<file path="config.mk">
export PLATFORM = asap7
export DESIGN_NAME = lpc_preemphasis
export DESIGN_NICKNAME = d
export VERILOG_FILES = /design/src/rtl/lpc_preemphasis.sv
export SDC_FILE = /design/constraint.sdc
export NUM_CORES = 1
export LEC_CHECK = 0
export BUFFER_PORTS_ARGS = -buffer_cell BUFx2_ASAP7_75t_R
export CAP_MARGIN = 20
export CORE_UTILIZATION = 55
export CORNER = BC
export CTS_CLUSTER_SIZE = 30
export DETAILED_ROUTE_END_ITERATION = 16
export PLACE_DENSITY = 0.8
export SLEW_MARGIN = 20
export SYNTH_ARGS = -nofsm -noshare
export SYNTH_HDL_FRONTEND = slang
export SYNTH_SLANG_ARGS = --single-unit
export TNS_END_PERCENT = 30
</file>
<file path="constraint.sdc">
# times in ps, capacitances in fF
create_clock -name ACLK -period 1070 [get_ports ACLK]
set_input_delay 214 -clock ACLK [delete_from_list [all_inputs] [get_ports ACLK]]
set_output_delay 214 -clock ACLK [all_outputs]
set_load 1 [all_outputs]
</file>
<file path="src/rtl/lpc_preemphasis.sv">
// First-order pre-emphasis filter y = x - alpha*p on an AXI-Stream-like sample
// stream, with LPC frame tracking (index, LAST generation, length errors).
module lpc_preemphasis #(
  parameter int DATA_W      = 16,
  parameter int FRAME_SIZE  = 1920,
  parameter int ALPHA_SHIFT = 4
) (
  input  logic                     ACLK,
  input  logic                     ARESET,
  input  logic                     IN_VALID,
  output logic                     IN_READY,
  input  logic signed [DATA_W-1:0] IN_SAMPLE,
  input  logic                     IN_LAST,
  output logic                     OUT_VALID,
  input  logic                     OUT_READY,
  output logic signed [DATA_W-1:0] OUT_SAMPLE,
  output logic                     OUT_LAST,
  output logic                     FRAME_ERR,
  output logic [15:0]              FRAME_CNT
);

  localparam int SW = DATA_W + 2;
  localparam logic [10:0] LAST_IDX = 11'(FRAME_SIZE - 1);
  localparam logic signed [SW-1:0] SAT_MAX = SW'((2 ** (DATA_W - 1)) - 1);
  localparam logic signed [SW-1:0] SAT_MIN = ~SAT_MAX;

  typedef enum logic {SOF, MID} state_t;

  state_t                     r_state;
  logic [10:0]                r_idx;
  logic signed [DATA_W-1:0]   r_hist;
  logic                       r_out_valid;
  logic signed [DATA_W-1:0]   r_out_sample;
  logic                       r_out_last;
  logic                       r_err;
  logic [15:0]                r_cnt;

  logic                       w_acc;
  logic                       w_at_end;
  logic                       w_last;
  logic signed [SW-1:0]       w_x;
  logic signed [SW-1:0]       w_p;
  logic signed [SW-1:0]       w_leak;
  logic signed [SW-1:0]       w_diff;
  logic signed [DATA_W-1:0]   w_y;

  assign IN_READY   = (!r_out_valid || OUT_READY) && !ARESET;
  assign w_acc      = IN_VALID && IN_READY;
  assign w_at_end   = (r_idx == LAST_IDX);
  assign w_last     = IN_LAST || w_at_end;

  assign OUT_VALID  = r_out_valid;
  assign OUT_SAMPLE = r_out_sample;
  assign OUT_LAST   = r_out_last;
  assign FRAME_ERR  = r_err;
  assign FRAME_CNT  = r_cnt;

  // Two guard bits cover the worst case x - alpha*p before saturation.
  always_comb begin
    w_x    = {{2{IN_SAMPLE[DATA_W-1]}}, IN_SAMPLE};
    w_p    = {{2{r_hist[DATA_W-1]}}, r_hist};
    w_leak = w_p - (w_p >>> ALPHA_SHIFT);
    w_diff = (r_state == SOF) ? w_x : (w_x - w_leak);
    if (w_diff > SAT_MAX)      w_y = SAT_MAX[DATA_W-1:0];
    else if (w_diff < SAT_MIN) w_y = SAT_MIN[DATA_W-1:0];
    else                       w_y = w_diff[DATA_W-1:0];
  end

  always_ff @(posedge ACLK) begin
    if (ARESET) begin
      r_state      <= SOF;
      r_idx        <= '0;
      r_hist       <= '0;
      r_out_valid  <= 1'b0;
      r_out_sample <= '0;
      r_out_last   <= 1'b0;
      r_err        <= 1'b0;
      r_cnt        <= '0;
    end else begin
      r_err <= 1'b0;
      if (r_out_valid && OUT_READY && r_out_last)
        r_cnt <= r_cnt + 16'd1;
      if (w_acc) begin
        r_out_valid  <= 1'b1;
        r_out_sample <= w_y;
        r_out_last   <= w_last;
        r_hist       <= IN_SAMPLE;
        // Short frame (early LAST) or missing LAST at the nominal end.
        r_err        <= (IN_LAST != w_at_end);
        if (w_last) begin
          r_idx   <= '0;
          r_state <= SOF;
        end else begin
          r_idx   <= r_idx + 11'd1;
          r_state <= MID;
        end
      end else if (OUT_READY) begin
        r_out_valid <= 1'b0;
      end
    end
  end

endmodule

</file>
<file path="asap7_excerpts/config.mk">
# From asap7/config.mk (excerpt)
# The design's config.mk overrides what is set with ?=.
export DONT_USE_CELLS          = *x1p*_ASAP7* *xp*_ASAP7*
export DONT_USE_CELLS          += SDF* ICG*
export MIN_ROUTING_LAYER       ?= M2
export MIN_CLK_ROUTING_LAYER   ?= M4
export MAX_ROUTING_LAYER       ?= M7
</file>
<file path="asap7_excerpts/tech.lef">
# From asap7/lef/asap7_tech_1x_201209.lef (excerpt)
LAYER M1
  TYPE ROUTING ;
  DIRECTION VERTICAL ;
  PITCH 0.036 ;
  WIDTH 0.018 ;
END M1
LAYER M2
  TYPE ROUTING ;
  DIRECTION HORIZONTAL ;
  WIDTH 0.018 ;
  PITCH 0.045 0.036 ;
END M2
LAYER M3
  TYPE ROUTING ;
  DIRECTION VERTICAL ;
  PITCH 0.036 ;
  WIDTH 0.018 ;
END M3
LAYER M4
  TYPE ROUTING ;
  DIRECTION HORIZONTAL ;
  PITCH 0.048 ;
  WIDTH 0.024 ;
END M4
LAYER M5
  TYPE ROUTING ;
  DIRECTION VERTICAL ;
  PITCH 0.048 ;
  WIDTH 0.024 ;
END M5
LAYER M6
  TYPE ROUTING ;
  DIRECTION HORIZONTAL ;
  PITCH 0.064 ;
  WIDTH 0.032 ;
END M6
LAYER M7
  TYPE ROUTING ;
  DIRECTION VERTICAL ;
  PITCH 0.064 ;
  WIDTH 0.032 ;
  TYPE ROUTING ;
  DIRECTION VERTICAL ;
END M7
# From asap7/lef/asap7sc7p5t_28_R_1x_220121a.lef (excerpt)
SITE asap7sc7p5t
  CLASS CORE ;
  SIZE 0.054 BY 0.270 ;
END asap7sc7p5t
</file>
<file path="asap7_excerpts/setRC.tcl">
# From asap7/setRC.tcl (excerpt)
# Resistance in kohm and capacitance in fF, per um of wire. Final timing uses extracted values instead.
set_layer_rc -layer M2 -resistance 4.62311E-02 -capacitance 1.84542E-01
set_layer_rc -layer M3 -resistance 3.63251E-02 -capacitance 1.53955E-01
set_layer_rc -layer M4 -resistance 2.03083E-02 -capacitance 1.89434E-01
set_layer_rc -layer M5 -resistance 1.93005E-02 -capacitance 1.71593E-01
set_layer_rc -layer M6 -resistance 1.18619E-02 -capacitance 1.76146E-01
set_layer_rc -layer M7 -resistance 1.25311E-02 -capacitance 1.47030E-01
set_wire_rc -signal -resistance 3.23151E-02 -capacitance 1.73323E-01
set_wire_rc -clock -resistance 5.13971E-02 -capacitance 1.44549E-01
</file>
<file path="asap7_excerpts/cells.lib">
/* Excerpt of the cell library that the flow read, with its values unchanged. It holds, for a
   selection of cell families, the type with the most instances after synthesis (run 1). It also
   covers part of the worst setup path after layout (run 1). Delay tables are given for some arcs of
   that path, cut to the rows and columns near its slews and loads. Where several tables fit an
   arc's edges, the slowest sets its delay; tables that set no delay on this path are left out.
   Units and nominal conditions, the same in each file, are given once. Other cells, attributes and
   tables are omitted. */
/* asap7/lib/NLDM/asap7sc7p5t_AO_RVT_FF_nldm_211120.lib.gz */
library (asap7sc7p5t_AO_RVT_FF_nldm_211120) {
  delay_model : table_lookup;
  capacitive_load_unit (1,ff);
  leakage_power_unit : "1pW";
  time_unit : "1ps";
  voltage_unit : "1V";
  nom_temperature : 0;
  nom_voltage : 0.77;
  operating_conditions (PVT_0P77V_0C) {
    process : 1;
    temperature : 0;
    voltage : 0.77;
  }
  lu_table_template (delay_template_7x7_x1) {
    variable_1 : input_net_transition;
    variable_2 : total_output_net_capacitance;
  }
  cell (AO21x1_ASAP7_75t_R) {
    area : 0.08748;
    leakage_power () {
      value : 82.0151;
    }
    pin (Y) {
      direction : output;
      function : "(A1 * A2) + (B)";
      timing () {
        related_pin : "A2";
        timing_sense : positive_unate;
        timing_type : combinational;
        cell_fall (delay_template_7x7_x1) {
          index_1 ("5, 10, 20, 40");
          index_2 ("0.72, 1.44, 2.88, 5.76, 11.52");
          values ( \
            "13.5205, 15.6911, 19.4653, 26.3651, 39.7711", \
            "14.8948, 17.0571, 20.8193, 27.7271, 41.1169", \
            "17.4909, 19.6835, 23.4778, 30.3877, 43.7983", \
            "21.1703, 23.4258, 27.2584, 34.3194, 47.8001" \
          );
        }
      }
    }
    pin (A1) {
      direction : input;
      capacitance : 0.620008;
      rise_capacitance : 0.620008;
      fall_capacitance : 0.611597;
    }
    pin (A2) {
      direction : input;
      capacitance : 0.634173;
      rise_capacitance : 0.634173;
      fall_capacitance : 0.634001;
    }
    pin (B) {
      direction : input;
      capacitance : 0.634463;
      rise_capacitance : 0.626818;
      fall_capacitance : 0.634463;
    }
  }
  cell (AO221x1_ASAP7_75t_R) {
    area : 0.1458;
    pin (Y) {
      direction : output;
      function : "(A1 * A2) + (B1 * B2) + (C)";
      timing () {
        related_pin : "B2";
        timing_sense : positive_unate;
        timing_type : combinational;
        when : "(A1 * !A2 * B1 * !C)";
        cell_fall (delay_template_7x7_x1) {
          index_1 ("5, 10, 20");
          index_2 ("1.44, 2.88, 5.76");
          values ( \
            "22.1633, 26.4181, 33.8227", \
            "23.3764, 27.6375, 35.0425", \
            "26.3068, 30.5529, 37.9616" \
          );
        }
      }
    }
    pin (A1) {
      direction : input;
      capacitance : 0.524398;
      rise_capacitance : 0.51688;
      fall_capacitance : 0.524398;
    }
    pin (A2) {
      direction : input;
      capacitance : 0.490212;
      rise_capacitance : 0.487368;
      fall_capacitance : 0.490212;
    }
    pin (B1) {
      direction : input;
      capacitance : 0.570435;
      rise_capacitance : 0.570421;
      fall_capacitance : 0.570435;
    }
    pin (B2) {
      direction : input;
      capacitance : 0.537586;
      rise_capacitance : 0.537586;
      fall_capacitance : 0.532511;
    }
    pin (C) {
      direction : input;
      capacitance : 0.534412;
      rise_capacitance : 0.526688;
      fall_capacitance : 0.534412;
    }
  }
  cell (AO32x1_ASAP7_75t_R) {
    area : 0.11664;
    pin (Y) {
      direction : output;
      function : "(A1 * A2 * A3) + (B1 * B2)";
      timing () {
        related_pin : "A3";
        timing_sense : positive_unate;
        timing_type : combinational;
        when : "(A1 * A2 * B1 * !B2)";
        cell_fall (delay_template_7x7_x1) {
          index_1 ("10, 20, 40");
          index_2 ("1.44, 2.88");
          values ( \
            "25.4616, 29.5861", \
            "27.8719, 31.988", \
            "32.0633, 36.2529" \
          );
        }
      }
    }
    pin (A1) {
      direction : input;
      capacitance : 0.555933;
      rise_capacitance : 0.551033;
      fall_capacitance : 0.555933;
    }
    pin (A2) {
      direction : input;
      capacitance : 0.469737;
      rise_capacitance : 0.469737;
      fall_capacitance : 0.466388;
    }
    pin (A3) {
      direction : input;
      capacitance : 0.517448;
      rise_capacitance : 0.517448;
      fall_capacitance : 0.513832;
    }
    pin (B1) {
      direction : input;
      capacitance : 0.485909;
      rise_capacitance : 0.485159;
      fall_capacitance : 0.485909;
    }
    pin (B2) {
      direction : input;
      capacitance : 0.443089;
      rise_capacitance : 0.443089;
      fall_capacitance : 0.437955;
    }
  }
}
/* asap7/lib/NLDM/asap7sc7p5t_INVBUF_RVT_FF_nldm_220122.lib.gz */
library (asap7sc7p5t_INVBUF_RVT_FF_nldm_211120) {
  lu_table_template (delay_template_7x7_x1) {
    variable_1 : input_net_transition;
    variable_2 : total_output_net_capacitance;
  }
  cell (BUFx2_ASAP7_75t_R) {
    area : 0.0729;
    pin (Y) {
      direction : output;
      function : "A";
      timing () {
        related_pin : "A";
        timing_sense : positive_unate;
        timing_type : combinational;
        cell_rise (delay_template_7x7_x1) {
          index_1 ("5, 10, 20");
          index_2 ("1.44, 2.88");
          values ( \
            "12.833, 15.1458", \
            "14.375, 16.6819", \
            "17.1077, 19.4002" \
          );
        }
      }
    }
    pin (A) {
      direction : input;
      capacitance : 0.577042;
      rise_capacitance : 0.577042;
      fall_capacitance : 0.576706;
    }
  }
  cell (INVx1_ASAP7_75t_R) {
    area : 0.04374;
    leakage_power () {
      value : 32.6162;
    }
    pin (Y) {
      direction : output;
      function : "!A";
      timing () {
        related_pin : "A";
        timing_sense : negative_unate;
        timing_type : combinational;
        cell_fall (delay_template_7x7_x1) {
          index_1 ("5, 10, 20");
          index_2 ("1.44, 2.88");
          values ( \
            "6.37879, 9.72935", \
            "7.93671, 11.3697", \
            "10.1602, 14.3589" \
          );
        }
      }
    }
    pin (A) {
      direction : input;
      capacitance : 0.683716;
      rise_capacitance : 0.683678;
      fall_capacitance : 0.683716;
    }
  }
}
/* asap7/lib/NLDM/asap7sc7p5t_SIMPLE_RVT_FF_nldm_211120.lib.gz */
library (asap7sc7p5t_SIMPLE_RVT_FF_nldm_250407) {
  lu_table_template (delay_template_7x7) {
    variable_1 : input_net_transition;
    variable_2 : total_output_net_capacitance;
  }
  cell (AND3x1_ASAP7_75t_R) {
    area : 0.08748;
    pin (Y) {
      direction : output;
      function : "(A * B * C)";
      timing () {
        related_pin : "B";
        timing_sense : positive_unate;
        timing_type : combinational;
        cell_fall (delay_template_7x7) {
          index_1 ("10, 20, 40");
          index_2 ("0.72, 1.44");
          values ( \
            "12.4947, 14.4225", \
            "15.1641, 17.1399", \
            "18.8253, 20.8739" \
          );
        }
      }
    }
    pin (A) {
      direction : input;
      capacitance : 0.653322;
      rise_capacitance : 0.652422;
      fall_capacitance : 0.653322;
    }
    pin (B) {
      direction : input;
      capacitance : 0.612447;
      rise_capacitance : 0.612447;
      fall_capacitance : 0.601276;
    }
    pin (C) {
      direction : input;
      capacitance : 0.645417;
      rise_capacitance : 0.645417;
      fall_capacitance : 0.633478;
    }
  }
  cell (MAJx2_ASAP7_75t_R) {
    area : 0.13122;
    pin (Y) {
      direction : output;
      function : "(A * B) + (A * C) + (B * C)";
      timing () {
        related_pin : "B";
        timing_sense : positive_unate;
        timing_type : combinational;
        when : "(A * !C)";
        cell_fall (delay_template_7x7) {
          index_1 ("40, 80");
          index_2 ("1.44, 2.88");
          values ( \
            "30.1929, 32.8111", \
            "37.7032, 40.4115" \
          );
        }
      }
    }
    pin (A) {
      direction : input;
      capacitance : 0.660089;
      rise_capacitance : 0.660089;
      fall_capacitance : 0.659783;
    }
    pin (B) {
      direction : input;
      capacitance : 1.2507;
      rise_capacitance : 1.23965;
      fall_capacitance : 1.2507;
    }
    pin (C) {
      direction : input;
      capacitance : 1.07706;
      rise_capacitance : 1.07451;
      fall_capacitance : 1.07706;
    }
  }
}
/* asap7/lib/NLDM/asap7sc7p5t_SEQ_RVT_FF_nldm_220123.lib */
library (asap7sc7p5t_SEQ_RVT_FF_nldm_220123) {
  cell (DFFHQNx1_ASAP7_75t_R) {
    area : 0.2916;
    leakage_power () {
      value : 150.698;
    }
    pin (QN) {
      direction : output;
      function : "IQN";
    }
    pin (CLK) {
      direction : input;
      capacitance : 0.52201;
      rise_capacitance : 0.517449;
      fall_capacitance : 0.52201;
    }
    pin (D) {
      direction : input;
      capacitance : 0.62135;
      rise_capacitance : 0.62135;
      fall_capacitance : 0.619256;
    }
    ff (IQN,IQNN) {
      clocked_on : "CLK";
      next_state : "!D";
    }
  }
}
</file>
## Use of the excerpt's cells after synthesis (run 1)

Instances and area:

| cell | number | area of all instances (µm²) |
|---|---|---|
| INVx1 | 81 | 3.543 |
| DFFHQNx1 | 63 | 18.371 |
| AO21x1 | 59 | 5.161 |
| AND3x1 | 39 | 3.412 |
| MAJx2 | 24 | 3.149 |
| BUFx2 | 17 | 1.239 |
| AO221x1 | 7 | 1.021 |
| AO32x1 | 1 | 0.117 |
| other types (21) | 199 | 23.138 |
| total | 490 | 59.151 |

## Slew, load and delay along the final worst setup path (run 1)

Loads are pin plus wire capacitance. Wire resistance can move a delay away from a plain table lookup.

- Kind: input port to flip-flop
- Arrival at the input port: 214.0 ps

Arc by arc:

| cell | pins | transitions | input wire delay (ps) | slew at the input (ps) | fanout | output load (fF) | cell delay (ps) | arrival at the output (ps) |
|---|---|---|---|---|---|---|---|---|
| BUFx2 | A->Y | rise->rise | 0.0 | 0.1 | 3 | 2.12 | 12.4 | 226.4 |
| INVx1 | A->Y | rise->fall | 0.1 | 9.6 | 1 | 2.27 | 9.7 | 236.2 |
| FAx1 | A->CON | fall->rise | 0.2 | 13.8 | 5 | 5.21 | 39.5 | 275.9 |
| FAx1 | CON->SN | rise->fall | 0.0 | 75.3 | 3 | 2.51 | 28.1 | 304.0 |
| INVx1 | A->Y | fall->rise | 0.2 | 53.4 | 1 | 1.76 | 18.6 | 322.8 |
| FAx1 | CI->CON | rise->fall | 0.1 | 23.1 | 2 | 2.38 | 23.2 | 346.2 |
| MAJx2 | C->Y | fall->fall | 0.1 | 33.1 | 1 | 1.24 | 25.5 | 371.8 |
| MAJx2 | C->Y | fall->fall | 0.1 | 10.5 | 3 | 2.40 | 22.5 | 394.4 |
| AO221x1 | B2->Y | fall->fall | 0.3 | 12.7 | 3 | 2.81 | 28.1 | 422.8 |
| AO32x1 | A3->Y | fall->fall | 0.3 | 19.4 | 3 | 2.62 | 31.0 | 454.1 |
| AND3x1 | B->Y | fall->fall | 0.3 | 18.1 | 1 | 0.65 | 14.5 | 468.8 |
| AO221x1 | C->Y | fall->fall | 0.1 | 5.9 | 2 | 1.95 | 25.2 | 494.1 |
| AO21x1 | A2->Y | fall->fall | 0.1 | 15.5 | 9 | 11.46 | 41.9 | 536.0 |
| MAJx2 | B->Y | fall->fall | 1.3 | 63.2 | 1 | 0.78 | 33.3 | 570.6 |
| AO21x1 | A2->Y | fall->fall | 0.1 | 8.3 | 1 | 0.73 | 14.4 | 585.1 |

- Arrival: 585.2 ps
- Data required time: 1116.0 ps
- Setup slack: 530.8 ps

==> impl_metrics.json, run 1 <==
{
  "rr_startpoint": "r_hist[1]",
  "min_delay_path_depth": 2,
  "overflow": 0,
  "worstSetupStartpointType": "input port",
  "cp_num_buf_inv": 3,
  "final_max_slew_viol_count": 0,
  "grt_pass1_wl_microns": 1724,
  "required_ps": 1116,
  "timing.max_cap.violations": 0,
  "worstPathArrival_ps": 585,
  "combinationalPowerShare": 0.423,
  "netSwitchingFraction": 0.3545,
  "initial_utilization": 0.5590,
  "htree_num_levels": 3,
  "ff_to_ff_end": "OUT_SAMPLE[5]",
  "mostFrequentLayoutCells": "INVx1_ASAP7_75t_R (81), BUFx2_ASAP7_75t_R (65), DFFHQNx1_ASAP7_75t_R (63)",
  "pwr_density_cell_mw_per_mm2": 4134,
  "cts_sinks": 63,
  "synth.net_count": 526,
  "crit_family": "adder cells",
  "max_slew_margin": 0.3471,
  "ioPinCount": 57,
  "worstSetupPathDepth": 14,
  "floorplan.die.width_microns": 12.37,
  "routabilityCongestion": 0.5288,
  "dpl.hpwl_microns": 781.1,
  "power.clock.fraction": 0.209,
  "detail_route.wirelength_microns": 1026,
  "first_pass_iters": 3,
  "total_internal_power_uw": 175.5,
  "cts.path.max_buffers": 2,
  "holdBufCountCts": 0,
  "max_slew.worst_pin.slew_ps": 208.9,
  "regToRegSetupSlack_ps": 664,
  "via_cell_ratio": 6.649,
  "synth.lib_cells_used.distinct": 29,
  "ys_ff_latch": 63,
  "total_count_of_hold_check_failures_in_the_final_report": 0,
  "post-cts-setup-buffers": 0,
  "power.switching_uw": 96.40,
  "layout-area-overhead-vs-synth_pct": 11.19,
  "core_sq_um": 105.8,
  "totalNegativeSetupSlack_ps": 0,
  "routedWlPerCell_microns": 1.652,
  "layout_commonest_cell": "INVx1_ASAP7_75t_R",
  "timing.critical_path.fanout_max": 9,
  "min-delay-path-class": "reg2reg",
  "chipHeight_microns": 12.37,
  "maximum_number_of_pins_on_one_net_before_global_route_repair": 46,
  "period_share": 0.5039,
  "antennaDiodeCount": 0,
  "cts_made_buffers": 9,
  "worst_ir_drop_vdd_mv": 1.538,
  "cts_resized": 0,
  "worstSetupEndpoint": "OUT_SAMPLE[5]",
  "power.leakage_uw": 0.04311,
  "vias": 4129,
  "fmax_ghz": 1.855,
  "cp-end-kind": "register",
  "crit_path_start": "IN_SAMPLE[1]",
  "worst_skew_pair.late_latency_ps": 49,
  "buffer_ports.inserted": 56,
  "post_synth_inst_count": 490,
  "finalCriticalPeriod_ps": 539.2,
  "rsz_0062_raised_after_global_routing": "no",
  "floorplan.rows": 38,
  "totalPowerFinal_uw": 271.9,
  "final_nets": 576,
  "clock_skew_ps": 4.597,
  "post_synthesis_instance_area_sq_um": 59.15,
  "critical-path-top-cell-by-count": "MAJx2_ASAP7_75t_R",
  "worst-r2r-cell-count": 13,
  "die-area_sq_um": 153.0,
  "worstPathCellList": "BUFx2, INVx1, FAx1, INVx1, FAx1, MAJx2, MAJx2, AO221x1, AO32x1, AND3x1, AO221x1, AO21x1, MAJx2, AO21x1",
  "syn_area_per_cell_sq_um": 0.1207,
  "cts_root_buf": "BUFx2_ASAP7_75t_R",
  "grt_pass1_vias": 3909,
  "final.hold.worst_slack_ps": 44.13,
  "timing_worst_setup_path_type": "in2reg",
  "run_status": "finished, final reports clean",
  "initialDrtViolationCount": 85,
  "drt_drc_violations_left": 0,
  "yosysWarnings": 1,
  "worst_setup_hold_path_clk_slew_ps": 28,
  "number_of_nets_with_antenna_violations_after_detailed_routing": 0,
  "grtUsageTotal": 0.08606,
  "synth_sequential_area_ratio": 0.3106,
  "tritoncts": "built",
  "cp_slowest_cell": "FAx1_ASAP7_75t_R",
  "report.final.setup_viol": 0,
  "share_of_cells_above_drive_strength_1": 0.3541,
  "max_stage_delay_ps": 68,
  "pwr-share-seq": 0.368
}
==> routing by layer <==
metal,vias up,wire [microns],global-route usage,share of wire
M6,0,0,0,0
M1,1677,-,-,-
M2,2242,399,0.1888,0.39
M4,37,85,0.03421,0.083
M5,0,31,0.02341,0.030
M7,-,0,0,0
M3,173,509,0.1740,0.50
==> cells in the mapped netlist <==
cell type	instances	share of area
FAx1_ASAP7_75t_R	15	0.052
AND3x1_ASAP7_75t_R	39	0.058
NAND3x1_ASAP7_75t_R	1	0.0027
OAI21x1_ASAP7_75t_R	16	0.032
XOR2x2_ASAP7_75t_R	21	0.057
MAJx2_ASAP7_75t_R	24	0.053
AO32x1_ASAP7_75t_R	1	0.0020
BUFx2_ASAP7_75t_R	17	0.021
AND4x1_ASAP7_75t_R	2	0.0035
AO31x2_ASAP7_75t_R	2	0.0079
XNOR2x2_ASAP7_75t_R	14	0.038
OA211x2_ASAP7_75t_R	3	0.0059
AO22x1_ASAP7_75t_R	1	0.0022
NOR2x1_ASAP7_75t_R	10	0.015
DFFHQNx1_ASAP7_75t_R	63	0.31
AOI21x1_ASAP7_75t_R	1	0.0020
INVx2_ASAP7_75t_R	1	0.00099
NAND2x1_ASAP7_75t_R	21	0.031
OR5x1_ASAP7_75t_R	4	0.0079
XNOR2x1_ASAP7_75t_R	1	0.0030
AND2x2_ASAP7_75t_R	34	0.050
AO221x1_ASAP7_75t_R	7	0.017
OR3x1_ASAP7_75t_R	28	0.041
AND2x4_ASAP7_75t_R	1	0.0025
OA21x2_ASAP7_75t_R	10	0.017
OR2x2_ASAP7_75t_R	11	0.016
AO21x1_ASAP7_75t_R	59	0.087
OR4x1_ASAP7_75t_R	2	0.0035
INVx1_ASAP7_75t_R	81	0.060
==> worst reg2reg max path, stage delays in order, from the launching register on <==
cell and delay, ps:
DFFHQNx1_ASAP7_75t_R 40, INVx1_ASAP7_75t_R 13, FAx1_ASAP7_75t_R 71, INVx1_ASAP7_75t_R 19, FAx1_ASAP7_75t_R 23, MAJx2_ASAP7_75t_R 26
MAJx2_ASAP7_75t_R 23, AO221x1_ASAP7_75t_R 28, AO32x1_ASAP7_75t_R 31, AND3x1_ASAP7_75t_R 15, AO221x1_ASAP7_75t_R 25, AO21x1_ASAP7_75t_R 42
MAJx2_ASAP7_75t_R 35, AO21x1_ASAP7_75t_R 14
==> power groups by stage <==
stage / Sequential (uW) / Clock [uW] / Combinational (uW)
CTS: 100 / 57.6 / 115
global placement: 104 / 0 / 114
detailed placement: 104 / 0 / 115
floorplan: 102 / 0 / 104
finish: 100 / 56.9 / 115
global route: 100 / 60.7 / 120
==> sequential cells by signal (all words and copies together), names as in the netlist <==
name        cells
r_state         1
r_hist         16
r_idx          11
FRAME_CNT      16
FRAME_ERR       1
OUT_SAMPLE     16
OUT_LAST        1
OUT_VALID       1
==> area by class of cell <==
| cell class | instances | area, sq um |
|---|---|---|
| fillers | 602 | 40.05 |
| clock buffers | 9 | 0.6561 |
| well taps | 76 | 2.216 |
| clock inverters | 7 | 0.9040 |
| repair buffers | 56 | 4.082 |
| multi-input cells | 328 | 35.94 |
| inverters | 82 | 3.601 |
| flip-flops and latches | 63 | 18.37 |
==> metrics by stage <==
step / utilization / setup WS, ps / instances / area [sq um]
2_1_floorplan: - / 525.7 / 490 / 59.15
3_3_place_gp: 0.6068 / 488.6 / 605 / 64.21
3_5_place_dp: 0.6068 / 479.5 / 605 / 64.21
4_1_cts: 0.6215 / 535.0 / 621 / 65.77
5_1_grt: 0.6215 / 523.0 / 621 / 65.77
6_report: 0.6215 / 530.8 / 621 / 65.77
==> cell families (layout without fill, tap and decap cells) <==
kind of cell             after synthesis  in the layout  synth area share
AND/OR/NAND/NOR                      153            153            0.2315
AO/OA/AOI/OAI                        100            100            0.1733
buffers and inverters                 99            154           0.08183
flip-flops                            63             63            0.3106
adder cells (fa/ha/maj)               39             39            0.1050
XOR/XNOR                              36             36           0.09786
==> worst min path at each step <==
stage | from | endpoint | slack, ps
after floorplan | OUT_SAMPLE[0] | OUT_SAMPLE[0] | 42
after global placement | OUT_SAMPLE[0] | OUT_SAMPLE[0] | 43
after detailed placement | OUT_SAMPLE[0] | OUT_SAMPLE[0] | 43
after CTS | OUT_SAMPLE[0] | OUT_SAMPLE[0] | 44
after global routing | OUT_SAMPLE[0] | OUT_SAMPLE[0] | 45
final | OUT_SAMPLE[0] | OUT_SAMPLE[0] | 44
Note: power is estimated with default switching activity, not from simulation.
==> run 2: changes to the inputs <==
Settings changed: ABC_AREA from default to 1, CORE_UTILIZATION 55 to 54, PLACE_DENSITY 0.8 to 0.81.
Clock period 1070 ps to 445 ps, I/O delays scaled along.
==> run 2 against run 1 <==
Against the previous run:
- global-route usage grew 0.43 points
- clock power grew to 3.4 times the previous value
- combinational power grew to 2.6 times the previous value
- critical path type is now reg2reg
- critical endpoint is now OUT_SAMPLE[0]
==> impl_metrics.json, run 2 <==
{
  "run_status": "finished, final reports clean",
  "synthesized_area_fraction_occupied_by_adder_cells": 0.05175,
  "mostFrequentLayoutCells": "INVx1_ASAP7_75t_R (110), DFFHQNx1_ASAP7_75t_R (63), BUFx2_ASAP7_75t_R (57)",
  "cts_resized": 0,
  "total_count_of_hold_check_failures_in_the_final_report": 0,
  "worst_setup_hold_path_clk_slew_ps": 17,
  "initial_utilization": 0.5480,
  "place_inst": 681,
  "report.final.setup_viol": 0,
  "overflow": 0,
  "synth_compound_gate_area_share": 0.2535,
  "detail_route.wirelength_microns": 1185,
  "seq_area_sq_um": 18.37,
  "cts_made_buffers": 9,
  "syn_area_per_cell_sq_um": 0.1151,
  "post-cts-setup-buffers": 0,
  "final_max_slew_viol_count": 0,
  "worst_skew_pair.late_latency_ps": 47,
  "total_of_fill_cells_in_the_finished_design": 631,
  "synthArstFlopShare": 0,
  "rsz_0062_raised_after_global_routing": "no",
  "timing.max_cap.violations": 0,
  "max_stage_delay_ps": 75,
  "via_cell_ratio": 6.621,
  "drt_drc_violations_left": 0,
  "post_synth_and_or_nand_nor_area_fraction": 0.2417,
  "routedWlPerCell_microns": 1.700,
  "layout-area-overhead-vs-synth_pct": 11.51,
  "synth_comb_area_leader": "compound AO/OA/AOI/OAI gates",
  "maximum_number_of_pins_on_one_net_before_global_route_repair": 33,
  "final.setup.worst_slack_ps": 85.92,
  "instances_no_fill": 697,
  "post_place_setup_slack_ps": 47.10,
  "worst_ir_drop_vdd_mv": 5.777,
  "yosysTopAreaCellShare": 0.2860,
  "dpl.hpwl_microns": 946,
  "synth_area_leaders": "DFFHQNx1_ASAP7_75t_R (29%), AOI21x1_ASAP7_75t_R (8.2%), INVx1_ASAP7_75t_R (7.5%)",
  "clock_skew_ps": 3.347,
  "floorplan.rows": 40,
  "initialDrtViolationCount": 78,
  "yosysMostFrequentCell": "INVx1_ASAP7_75t_R",
  "antennaDiodeCount": 0,
  "required_ps": 482,
  "min-delay-path-class": "reg2reg",
  "fmax_ghz": 2.785,
  "worstSetupStartpointType": "register",
  "totalNegativeSetupSlack_ps": 0,
  "routabilityCongestion": 0.5626,
  "first_pass_iters": 4,
  "post_synthesis_instance_area_sq_um": 64.24,
  "cp_slowest_cell": "FAx1_ASAP7_75t_R",
  "vias": 4615,
  "final_nets": 648,
  "post_synth_inst_count": 558,
  "timing_worst_setup_path_type": "reg2reg",
  "floorplan.die.width_microns": 12.91,
  "grt_pass1_vias": 4475,
  "chipHeight_microns": 12.91,
  "number_of_nets_with_antenna_violations_after_detailed_routing": 0,
  "period_share": 0.8069,
  "buffer_ports.inserted": 56,
  "m4_wirelength_microns": 106,
  "synth.lib_cells_used.distinct": 32,
  "ys_ff_latch": 63,
  "cts.path.max_buffers": 2,
  "cts_root_buf": "BUFx4_ASAP7_75t_R",
  "core_sq_um": 117.2,
  "area_of_the_multi_input_gates_sq_um": 39.48,
  "synth_sequential_area_ratio": 0.2860,
  "grtUsageTotal": 0.09041,
  "max_slew_margin": 0.6160,
  "layout_commonest_cell": "INVx1_ASAP7_75t_R",
  "timing.critical_path.fanout_max": 15,
  "pwr_density_cell_mw_per_mm2": 10200,
  "worstPathArrival_ps": 396,
  "die-area_sq_um": 166.6,
  "htree_num_levels": 3,
  "finalCriticalPeriod_ps": 359.1,
  "ioPinCount": 57,
  "power.leakage_uw": 0.04429,
  "synth.net_count": 594,
  "drt-m2-wl_microns": 449,
  "tritoncts": "built",
  "cts_sinks": 63,
  "wl_m3_microns": 585,
  "yosysWarnings": 1,
  "synth_top_flop_cell": "DFFHQNx1_ASAP7_75t_R",
  "cp-end-kind": "register",
  "totalPowerFinal_uw": 730.7,
  "synth.cells.most_frequent": "INVx1_ASAP7_75t_R (110), DFFHQNx1_ASAP7_75t_R (63), NAND2x1_ASAP7_75t_R (54)",
  "worstPathCellList": "FAx1, XOR2x2, AND2x2, INVx1, NOR2x1, AOI21x1, OAI21x1, AND2x4, OAI21x1, NAND2x1, AOI21x1",
  "share_of_cells_above_drive_strength_1": 0.2934,
  "synth_largest_area_cell": "DFFHQNx1_ASAP7_75t_R",
  "xor_and_xnor_area_share_after_synthesis": 0.06764,
  "holdBufCountCts": 0,
  "grt_pass1_wl_microns": 1975,
  "max_slew.worst_pin.slew_ps": 122.9
}
==> run 2: cell types whose count changed after synthesis, sizes merged, moves of 7 or more <==
cell,delta
AOI21,+44
AO21,-25
AO221,-7
OA21,+21
MAJ,-22
NAND2,+36
XNOR2,-8
NOR2,+31
INV,+31
AND3,-13
OAI21,+14
OR3,-27
==> run 2: routing by layer <==
metal	track usage	part of all wire
M2	0.2000	0.38
M7	0	0
M5	0.02857	0.036
M6	0	0
M3	0.1848	0.49
M4	0.02766	0.089
==> run 2: critical path: cells and delay by family, from the launching register on <==
kind / cells / cell delay (ps)
xor gates and xnor gates: 1 / 39
buffers and inverters: 1 / 10
adders and majority gates: 1 / 75
DFF: 1 / 63
AOI/OAI and AO/OA: 4 / 88
and+or+nand+nor: 4 / 66
==> run 2: area by class of cell <==
cell class,count,area share
Multi-Input combinational cell,365,0.5512
Clock buffer,13,0.02483
Timing Repair Buffer,60,0.06188
Sequential cell,63,0.2565
Tap cell,80,0.03257
Inverter,113,0.06961
Clock inverter,3,0.003460
==> run 2: kinds of logic after synthesis <==
family / after synthesis
buffers and inverters: 130
XOR/XNOR: 27
AND/OR/NAND/NOR: 170
adder cells (fa/ha/maj): 17
flip-flops: 63
AO/OA/AOI/OAI: 151
==> run 2: final timing paths <==
path,cells after the start,endpoint,startpoint,slack (ps)
setup / recovery,11,OUT_SAMPLE[0],r_hist[15],86
setup reg to reg,11,OUT_SAMPLE[0],r_hist[15],86
hold reg to reg,1,r_idx[5],r_idx[5],42
hold / removal,1,r_idx[5],r_idx[5],42
==> run 2: through the flow <==
step,instance area (sq um),hold slack (ps),util
2_1_floorplan,64.24,39.02,-
3_3_place_gp,69.60,40.25,0.5938
3_5_place_dp,69.60,40.24,0.5938
4_1_cts,71.63,41.18,0.6111
5_1_grt,71.63,43.45,0.6111
6_report,71.63,41.71,0.6111
==> run 2: power breakdown <==
part / internal, uW / switching, uW
Sequential: 228 / 10.6
Combinational: 132 / 169
Clock: 105 / 85.6
Total: 465 / 265
==> run 3: changes to the inputs <==
Clock period 445 ps to 300 ps, I/O delays scaled along.
==> run 3 against run 2 <==
Against the previous run:
- total power is 67% higher
- clock skew shrank 0.14 ps
- setup slack lost 82 ps
- first-iteration DRC count increased by 10%
- critical path type unchanged
- final area rose by 13%
- worst hold slack lost 20 ps
- count of clock-buffer cells in the layout unchanged
- combinational power grew 96%
- largest power group unchanged
- register-to-register slack lost 82 ps
- sequential power grew 47%
- cell count rose by 12%
==> impl_metrics.json, run 3 (synthesis gave the netlist of run 2 again) <==
{
  "run_status": "finished, final reports clean",
  "grt_pass1_wl_microns": 2136,
  "first_pass_iters": 4,
  "final.hold.worst_slack_ps": 22.06,
  "cp-end-kind": "register",
  "final_max_slew_viol_count": 0,
  "instances_no_fill": 778,
  "overflow": 0,
  "period_share": 0.9873,
  "total_count_of_hold_check_failures_in_the_final_report": 0,
  "routabilityCongestion": 0.5344,
  "worstPathArrival_ps": 333,
  "min_from": "IN_LAST",
  "clock_skew_ps": 3.205,
  "worst_ir_drop_vdd_mv": 7.403,
  "dpl.hpwl_microns": 1028,
  "place_inst": 752,
  "rsz_0062_raised_after_global_routing": "yes",
  "worst-r2r-cell-count": 13,
  "detail_route.wirelength_microns": 1301,
  "area_post_placement_sq_um": 77.41,
  "finalCriticalPeriod_ps": 296.2,
  "worstSetupStartpointType": "register",
  "core_sq_um": 117.2,
  "drt_drc_violations_left": 0,
  "regToRegSetupSlack_ps": 4,
  "cts_sinks": 63,
  "initial_utilization": 0.5480,
  "mostFrequentLayoutCells": "INVx1_ASAP7_75t_R (100), BUFx3_ASAP7_75t_R (78), DFFHQNx1_ASAP7_75t_R (62)",
  "min_delay_path_depth": 2,
  "die-area_sq_um": 166.6,
  "drt-m2-wl_microns": 490,
  "number_of_nets_with_antenna_violations_after_detailed_routing": 0,
  "tritoncts": "built",
  "report.final.setup_viol": 0,
  "grtUsageTotal": 0.09730,
  "pwr_density_cell_mw_per_mm2": 15150,
  "layout-area-overhead-vs-synth_pct": 25.63,
  "cts_root_buf": "BUFx4_ASAP7_75t_R",
  "fmax_ghz": 3.376,
  "timing.critical_path.fanout_max": 6,
  "grt_pass1_vias": 4882,
  "ff_to_ff_end": "OUT_SAMPLE[9]",
  "worst_skew_pair.late_latency_ps": 47,
  "rr_startpoint": "r_hist[15]",
  "chipHeight_microns": 12.91,
  "buffer_ports.inserted": 56,
  "timing.max_cap.violations": 0,
  "hold-path-endpoint": "FRAME_ERR",
  "m4_wirelength_microns": 90,
  "floorplan.rows": 40,
  "design_area_sq_um": 80.70,
  "antennaDiodeCount": 0,
  "timing_worst_setup_path_type": "reg2reg",
  "vias": 4964,
  "max_slew_margin": 0.6748,
  "routedWlPerCell_microns": 1.672,
  "cts.path.max_buffers": 2,
  "initialDrtViolationCount": 86,
  "via_cell_ratio": 6.380,
  "wl_m3_microns": 689,
  "worst_setup_hold_path_clk_slew_ps": 17,
  "htree_num_levels": 3,
  "layout_commonest_cell": "INVx1_ASAP7_75t_R",
  "floorplan.die.width_microns": 12.91,
  "min-delay-path-class": "in2reg",
  "required_ps": 337,
  "cts_made_buffers": 9,
  "final_nets": 729,
  "totalPowerFinal_uw": 1223,
  "max_slew.worst_pin.slew_ps": 104.0,
  "ioPinCount": 57,
  "power.leakage_uw": 0.05334,
  "maximum_number_of_pins_on_one_net_before_global_route_repair": 33,
  "share_of_cells_above_drive_strength_1": 0.4183
}
==> run 3: changes by cell type in the layout (fill, tap and decap cells not counted), moves of 3 or more <==
cell                 before  now
BUFx3_ASAP7_75t_R         4   78
NAND2x2_ASAP7_75t_R       3   19
NOR2x1_ASAP7_75t_R       40   37
BUFx6f_ASAP7_75t_R        0    6
NAND2x1_ASAP7_75t_R      54   38
NOR2x2_ASAP7_75t_R        1    4
INVx1_ASAP7_75t_R       110  100
INVx2_ASAP7_75t_R         3    9
==> run 3: worst max-delay path by stage <==
stage	startpoint	to	slack, ps
5_1_grt	r_hist[15]	OUT_SAMPLE[9]	-5
4_1_cts	r_hist[10]	OUT_SAMPLE[13]	0.8
2_1_floorplan	IN_SAMPLE[3]	OUT_SAMPLE[8]	-16
3_5_place_dp	IN_SAMPLE[12]	OUT_SAMPLE[13]	-31
6_report	r_hist[15]	OUT_SAMPLE[9]	4
3_3_place_gp	IN_SAMPLE[12]	OUT_SAMPLE[12]	-23
==> run 3: power breakdown <==
part / total (uW) / switching (uW) / internal [uW]
logic: 590 / 296 / 294
registers: 351 / 12.2 / 338
clock network: 282 / 126 / 156
==> run 3: repair_timing <==
item | in CTS | in global routing
gates resized for setup | 0 | 11
setup endpoints to repair | 15 | 15
setup buffers | 2 | 6
hold buffers | 0 | 0
pin swaps | 2 | 21
gates cloned | 0 | 2
==> run 3: per-layer routing <==
metal  vias up  part of all wire  track usage
M7           -                 0            0
M6           0                 0            0
M5           0             0.023      0.02137
M4          42             0.069      0.02309
M3         220              0.53       0.2174
M2        2708              0.38       0.2076
M1        1994                 -            -
==> run 3: area by class of cell <==
class | instances | area, sq um
multi-input cells | 365 | 40.71
fillers | 576 | 36.52
flip-flops and latches | 63 | 18.39
repair buffers | 141 | 11.90
inverters | 113 | 5.351
well taps | 80 | 2.333
clock buffers | 13 | 1.779
clock inverters | 3 | 0.2479
==> run 3: stage by stage <==
| stage | TNS [ps] | util | setup slack (ps) |
|---|---|---|---|
| after floorplan | -223.4 | - | -16.36 |
| after global placement | -306.7 | 0.6603 | -22.99 |
| after detailed placement | -405.4 | 0.6603 | -30.72 |
| after CTS | 0 | 0.6791 | 0.7934 |
| after global routing | -48.15 | 0.6884 | -5.250 |
| final | 0 | 0.6884 | 3.802 |
==> run 3: worst max-delay path, cell delays in order (launching register included) <==
cell and delay, ps:
DFFHQNx2_ASAP7_75t_R 58, FAx1_ASAP7_75t_R 49, XOR2x2_ASAP7_75t_R 33, BUFx6f_ASAP7_75t_R 14, AND2x4_ASAP7_75t_R 15, INVx4_ASAP7_75t_R 6
NOR2x2_ASAP7_75t_R 8, NAND2x1_ASAP7_75t_R 8, OAI21x1_ASAP7_75t_R 14, OAI21x1_ASAP7_75t_R 15, OAI21x1_ASAP7_75t_R 22, BUFx6f_ASAP7_75t_R 23
NAND2x2_ASAP7_75t_R 7, AOI21x1_ASAP7_75t_R 9
